==> config.mk <==
export PLATFORM = ihp-sg13g2
export DESIGN_NAME = chess_move_select_ctrl
export DESIGN_NICKNAME = d
export VERILOG_FILES = /design/src/rtl/chess_move_select_ctrl.sv
export SDC_FILE = /design/constraint.sdc
export NUM_CORES = 1
export LEC_CHECK = 0
export BUFFER_PORTS_ARGS = -buffer_cell sg13g2_buf_4
export CELL_PAD_IN_SITES_DETAIL_PLACEMENT = 0
export CELL_PAD_IN_SITES_GLOBAL_PLACEMENT = 1
export CORE_ASPECT_RATIO = 1.25
export CORE_MARGIN = 20
export CORE_UTILIZATION = 49
export DETAILED_ROUTE_END_ITERATION = 10
export HOLD_SLACK_MARGIN = 0.08
export PLACE_DENSITY = 0.89
export SYNTH_ARGS = -nofsm -noshare
export SYNTH_HDL_FRONTEND = slang
export SYNTH_SLANG_ARGS = --single-unit
export TNS_END_PERCENT = 5
==> constraint.sdc <==
create_clock -name Clk -period 2.2 [get_ports Clk]
set_clock_uncertainty 0.1 [all_clocks]
set_input_delay 0.44 -clock Clk [delete_from_list [all_inputs] [get_ports Clk]]
set_output_delay 0.44 -clock Clk [all_outputs]
set_load 0.03 [all_outputs]
==> src/rtl/chess_move_select_ctrl.sv <==
// Two-click move-selection controller: click -> tile conversion, occupancy query, move handshake.
// Optional auto-deselect of a held source tile is enabled by defining CHESS_SEL_TIMEOUT_EN.
module chess_move_select_ctrl #(
  parameter int BOARD_X0 = 140,
  parameter int BOARD_Y0 = 60,
  parameter int TILE     = 45
`ifdef CHESS_SEL_TIMEOUT_EN
  , parameter int SEL_TIMEOUT = 600
`endif
) (
  input  logic       Clk,
  input  logic       Reset,
  input  logic       click,
  input  logic [9:0] click_x,
  input  logic [9:0] click_y,
  output logic       occ_req,
  output logic [2:0] occ_row,
  output logic [2:0] occ_col,
  input  logic       occ_rsp_valid,
  input  logic       occ_rsp_empty,
  input  logic       occ_rsp_color,
  output logic       move_valid,
  input  logic       move_ready,
  output logic [2:0] src_row,
  output logic [2:0] src_col,
  output logic [2:0] dst_row,
  output logic [2:0] dst_col,
  output logic       turn,
  output logic       sel_active,
  output logic       busy
);

  typedef enum logic [3:0] {
    IDLE, CONV_SRC, QRY_SRC, WAIT_SRC, SRC_SEL,
    CONV_DST, QRY_DST, WAIT_DST, ISSUE
  } state_t;

  localparam logic [9:0] X_MIN  = 10'(BOARD_X0);
  localparam logic [9:0] X_MAX  = 10'(BOARD_X0 + 8 * TILE - 1);
  localparam logic [9:0] Y_MIN  = 10'(BOARD_Y0);
  localparam logic [9:0] Y_MAX  = 10'(BOARD_Y0 + 8 * TILE - 1);
  localparam logic [9:0] TILE_W = 10'(TILE);

  state_t     state_reg, state_next;
  logic [9:0] rem_x_reg, rem_y_reg;
  logic [2:0] col_reg, row_reg;
  logic [2:0] src_row_reg, src_col_reg, dst_row_reg, dst_col_reg;
  logic       turn_reg;
  logic       on_board, conv_done, conv_load, src_load, dst_load, turn_flip;
  logic       sel_timeout;

  assign on_board  = (click_x >= X_MIN) && (click_x <= X_MAX) &&
                     (click_y >= Y_MIN) && (click_y <= Y_MAX);
  assign conv_done = (rem_x_reg < TILE_W) && (rem_y_reg < TILE_W);

  // Repeated-subtraction divider; x and y step together, so latency is max(col,row)+1.
  always_ff @(posedge Clk or posedge Reset) begin
    if (Reset) begin
      rem_x_reg <= '0;
      rem_y_reg <= '0;
      col_reg   <= '0;
      row_reg   <= '0;
    end else if (conv_load) begin
      rem_x_reg <= click_x - X_MIN;
      rem_y_reg <= click_y - Y_MIN;
      col_reg   <= '0;
      row_reg   <= '0;
    end else if (state_reg == CONV_SRC || state_reg == CONV_DST) begin
      if (rem_x_reg >= TILE_W) begin
        rem_x_reg <= rem_x_reg - TILE_W;
        col_reg   <= col_reg + 3'd1;
      end
      if (rem_y_reg >= TILE_W) begin
        rem_y_reg <= rem_y_reg - TILE_W;
        row_reg   <= row_reg + 3'd1;
      end
    end
  end

`ifdef CHESS_SEL_TIMEOUT_EN
  logic [15:0] tmo_cnt_reg;

  // Cleared on every entry into SRC_SEL, including a reselect from WAIT_DST.
  always_ff @(posedge Clk or posedge Reset) begin
    if (Reset)
      tmo_cnt_reg <= '0;
    else if (state_next == SRC_SEL && state_reg != SRC_SEL)
      tmo_cnt_reg <= '0;
    else if (state_reg == SRC_SEL)
      tmo_cnt_reg <= tmo_cnt_reg + 16'd1;
  end

  assign sel_timeout = (state_reg == SRC_SEL) && (tmo_cnt_reg == 16'(SEL_TIMEOUT - 1));
`else
  assign sel_timeout = 1'b0;
`endif

  always_ff @(posedge Clk or posedge Reset) begin
    if (Reset) begin
      state_reg   <= IDLE;
      src_row_reg <= '0;
      src_col_reg <= '0;
      dst_row_reg <= '0;
      dst_col_reg <= '0;
      turn_reg    <= 1'b0;
    end else begin
      state_reg <= state_next;
      if (src_load) begin
        src_row_reg <= row_reg;
        src_col_reg <= col_reg;
      end
      if (dst_load) begin
        dst_row_reg <= row_reg;
        dst_col_reg <= col_reg;
      end
      if (turn_flip)
        turn_reg <= ~turn_reg;
    end
  end

  always_comb begin
    state_next = state_reg;
    conv_load  = 1'b0;
    src_load   = 1'b0;
    dst_load   = 1'b0;
    turn_flip  = 1'b0;
    case (state_reg)
      IDLE: if (click && on_board) begin
        conv_load  = 1'b1;
        state_next = CONV_SRC;
      end
      CONV_SRC: if (conv_done) state_next = QRY_SRC;
      QRY_SRC:  state_next = WAIT_SRC;
      WAIT_SRC: if (occ_rsp_valid) begin
        if (!occ_rsp_empty && occ_rsp_color == turn_reg) begin
          src_load   = 1'b1;
          state_next = SRC_SEL;
        end else begin
          state_next = IDLE;
        end
      end
      SRC_SEL: begin
        if (sel_timeout) begin
          state_next = IDLE;
        end else if (click) begin
          if (on_board) begin
            conv_load  = 1'b1;
            state_next = CONV_DST;
          end else begin
            state_next = IDLE;
          end
        end
      end
      CONV_DST: if (conv_done) begin
        if (row_reg == src_row_reg && col_reg == src_col_reg) state_next = IDLE;
        else state_next = QRY_DST;
      end
      QRY_DST:  state_next = WAIT_DST;
      WAIT_DST: if (occ_rsp_valid) begin
        if (occ_rsp_empty || occ_rsp_color != turn_reg) begin
          dst_load   = 1'b1;
          state_next = ISSUE;
        end else begin
          src_load   = 1'b1;
          state_next = SRC_SEL;
        end
      end
      ISSUE: if (move_ready) begin
        turn_flip  = 1'b1;
        state_next = IDLE;
      end
      default: state_next = IDLE;
    endcase
  end

  assign occ_req    = (state_reg == QRY_SRC) || (state_reg == QRY_DST);
  assign occ_row    = row_reg;
  assign occ_col    = col_reg;
  assign move_valid = (state_reg == ISSUE);
  assign src_row    = src_row_reg;
  assign src_col    = src_col_reg;
  assign dst_row    = dst_row_reg;
  assign dst_col    = dst_col_reg;
  assign turn       = turn_reg;
  assign sel_active = (state_reg == SRC_SEL) || (state_reg == CONV_DST) ||
                      (state_reg == QRY_DST) || (state_reg == WAIT_DST) ||
                      (state_reg == ISSUE);
  assign busy       = (state_reg != IDLE) && (state_reg != SRC_SEL);

endmodule
==> impl_metrics.sql <==
INSERT INTO impl_metrics (metric_group, metric, value, unit) VALUES
('floorplanning', 'initial_core_utilization', '0.506', ''),
('job', 'max-cap-violations', '0', ''),
('synthesis', 'syn_nets', '300', ''),
('timing', 'number_of_max_fanout_violations_in_the_final_report', '0', ''),
('floorplanning', 'fp-row-count', '28', ''),
('global_route', 'largest_net_degree_at_the_start_of_global_routing', '9', ''),
('synthesis', 'synth_cell_type_count', '33', ''),
('layout', 'layout_commonest_cell', 'buf_4', ''),
('routing', 'detail_route.first_pass.iterations', '4', ''),
('floorplanning', 'tapCellCount', '0', ''),
('cts', 'worst_skew_pair.late_latency', '0.23', 'ns'),
('place', 'dp.final_hpwl', '6190', 'µm'),
('setup_path', 'cp_data_arrival_time', '1.68', 'ns'),
('cts', 'post_cts_resize_count', '0', ''),
('cts', 'clock-sinks', '43', ''),
('timing', 'setup_repair_after_global_routing_missed_its_margin', 'no', ''),
('timing', 'finalHoldViolCount', '0', ''),
('synthesis', 'post_synth_inst_count', '273', ''),
('cts', 'cts_max_path_buffers', '2', ''),
('cts', 'cts-htree-levels', '3', ''),
('layout', 'most-common-layout-cells', '58 x buf_4, 43 x dfrbpq_1, 30 x nor2_1', ''),
('floorplanning', 'io_pins', '50', ''),
('cts', 'clk_transition_reported_paths', '0.05', 'ns'),
('place', 'total_of_buffers_placed_on_input_and_output_ports', '49', ''),
('setup_path', 'cpMaxStageDelayCell', 'and4_1', ''),
('pwr', 'power.static_leakage', '264', 'nW'),
('timing', 'setup_viol_count_final', '0', ''),
('layout', 'antenna_cells', '0', ''),
('synthesis', 'syn_area_per_cell', '17.0', 'µm²'),
('timing', 'worst_slew_margin_rel', '0.871', ''),
('pwr', 'seqPwrFrac', '0.503', ''),
('place', 'placement.cell_area', '5330', 'µm²'),
('layout', 'layout.core_utilization', '0.600', ''),
('floorplanning', 'design.die.area', '18900', 'µm²'),
('timing', 'finalSetupTns', '0', 'ns'),
('floorplanning', 'die_width', '127', 'µm'),
('synthesis', 'post-synth-top-area-fraction', '0.455', ''),
('floorplanning', 'die_h', '149', 'µm'),
('global_route', 'first_global_vias', '2084', ''),
('routing', 'postRouteAntennaNets', '0', ''),
('routing', 'routed_via_density', '5.83', ''),
('setup_path', 'crit_path_max_incr_delay', '0.21', 'ns'),
('setup_path', 'cp.required', '2.21', 'ns'),
('global_route', 'number_of_antenna_violations_at_the_first_check_in_global_routing', '0', ''),
('pwr', 'power.net_switching', '0.00105', 'W'),
('setup_path', 'start_kind', 'primary input', ''),
('timing', 'period_utilization', '0.761', ''),
('synthesis', 'yosys_warnings', '1', ''),
('pwr', 'power_density', '619', 'nW/µm²'),
('timing', 'timing.final.crit_period', '1.68', 'ns'),
('routing', 'route.final.wire_length', '7680', 'µm'),
('place', 'place.gp.congestion', '0.514', ''),
('cts', 'cts.repair_timing.setup_buffer_count', '0', ''),
('setup_path', 'timing.critical_path.to_type', 'register', ''),
('worst_hold_path', 'timing.hold.worst.class', 'register to register', ''),
('setup_path', 'cp_top_delay_family', 'simple AND/OR/NAND/NOR gates', ''),
('layout', 'fillerInstances', '483', ''),
('routing', 'remaining_drc_errors', '0', ''),
('layout', 'drive_gt1_frac', '0.196', ''),
('routing', 'post_drt_wl_per_cell', '22.5', 'µm'),
('routing', 'drt_first_iter_violations', '86', ''),
('pwr', 'share_clk_of_total_power', '0.100', ''),
('outcome', 'run_status', 'completed', ''),
('setup_path', 'path_cells', 'buf_4 > and4_1 > nor4_1 > or3_1 > nor3_2 > buf_2 > buf_1 > nand2_1 > o21ai_1', ''),
('layout', 'layout.cell_area.non_filler', '5480', 'µm²'),
('layout', 'areaGrowthSynthToFinish', '18.5', '%'),
('setup_path', 'critPathMaxFanout', '8', ''),
('synthesis', 'number_of_flip_flops_and_latches_in_the_synthesized_netlist', '43', ''),
('cts', 'cts.hold.buffers_added', '0', ''),
('timing', 'report.final.slew_viol_count', '0', ''),
('pwr', 'p_comb_frac', '0.397', '');
==> path summary, 6_finish.rpt <==
kind	start	end	slack [ns]	cells after the start
hold / removal	rem_x_reg[9]	rem_x_reg[9]	0.21	2
hold reg to reg	rem_x_reg[9]	rem_x_reg[9]	0.21	2
min in group asynchronous	Reset	occ_col[1]	0.40	2
setup reg to reg	state_reg[1]	rem_x_reg[4]	0.66	8
max in group asynchronous	Reset	rem_y_reg[9]	1.09	4
setup / recovery	click_y[5]	rem_x_reg[4]	0.52	9
==> synthesized netlist by cell type (all sizes together) <==
cell type,number
xnor2,20
nor4,5
nand4,3
nor2b,5
nor2,32
xor2,13
a21oi,11
and4,2
nand3b,3
nand3,6
o21ai,21
or2,4
buf,9
and3,1
a221oi,4
mux2,25
nand2b,7
nor3,18
or3,2
or4,1
and2,4
a21o,4
inv,17
nand2,13
dfrbpq,43
==> layer usage <==
| metal | wire length, µm | track usage |
|---|---|---|
| Metal2 | 4180 | 0.150 |
| Metal4 | 83 | 0 |
| Metal3 | 3420 | 0.0922 |
| Metal5 | 0 | 0 |
==> cells by family (layout without fill, tap and decap cells) <==
family / after synthesis / after routing / synth area share
XOR/XNOR: 33 / 33 / 0.103
flip-flops: 43 / 43 / 0.455
AND/OR/NAND/NOR: 106 / 106 / 0.208
AO/OA/AOI/OAI: 40 / 40 / 0.0886
buffers and inverters: 26 / 95 / 0.0466
multiplexers: 25 / 25 / 0.0980
==> area by class of cell <==
type / count / area (µm²) / area share
Clock buffer: 9 / 131 / 0.0238
Clock inverter: 5 / 27.2 / 0.00496
Sequential cell: 43 / 2110 / 0.384
Multi-Input combinational cell: 204 / 2310 / 0.420
Timing Repair Buffer: 64 / 822 / 0.150
Inverter: 17 / 92.5 / 0.0169
==> worst min-delay path: cells and delay by family, from the launching register on <==
kind / cells / cell delay, ns
buf+inv: 1 / 0.05
flops: 1 / 0.18
simple gates: 1 / 0.04
==> power groups by stage <==
stage | clock network (W) | logic (W) | registers [W]
detailed placement | 0 | 0.00135 | 0.00172
floorplan | 0 | 0.000914 | 0.00178
global route | 0.000376 | 0.00148 | 0.00174
global placement | 0 | 0.00134 | 0.00171
CTS | 0.000345 | 0.00136 | 0.00171
finish | 0.000339 | 0.00135 | 0.00171
==> metrics by stage <==
step,hold slack (ns),worst slack [ns],std cells
3_3_place_gp,0.186,0.340,328
6_report,0.207,0.525,342
4_1_cts,0.201,0.521,342
3_5_place_dp,0.187,0.277,328
5_1_grt,0.228,0.445,342
2_1_floorplan,0.170,0.654,273
Note: power is estimated with default switching activity, not from simulation.
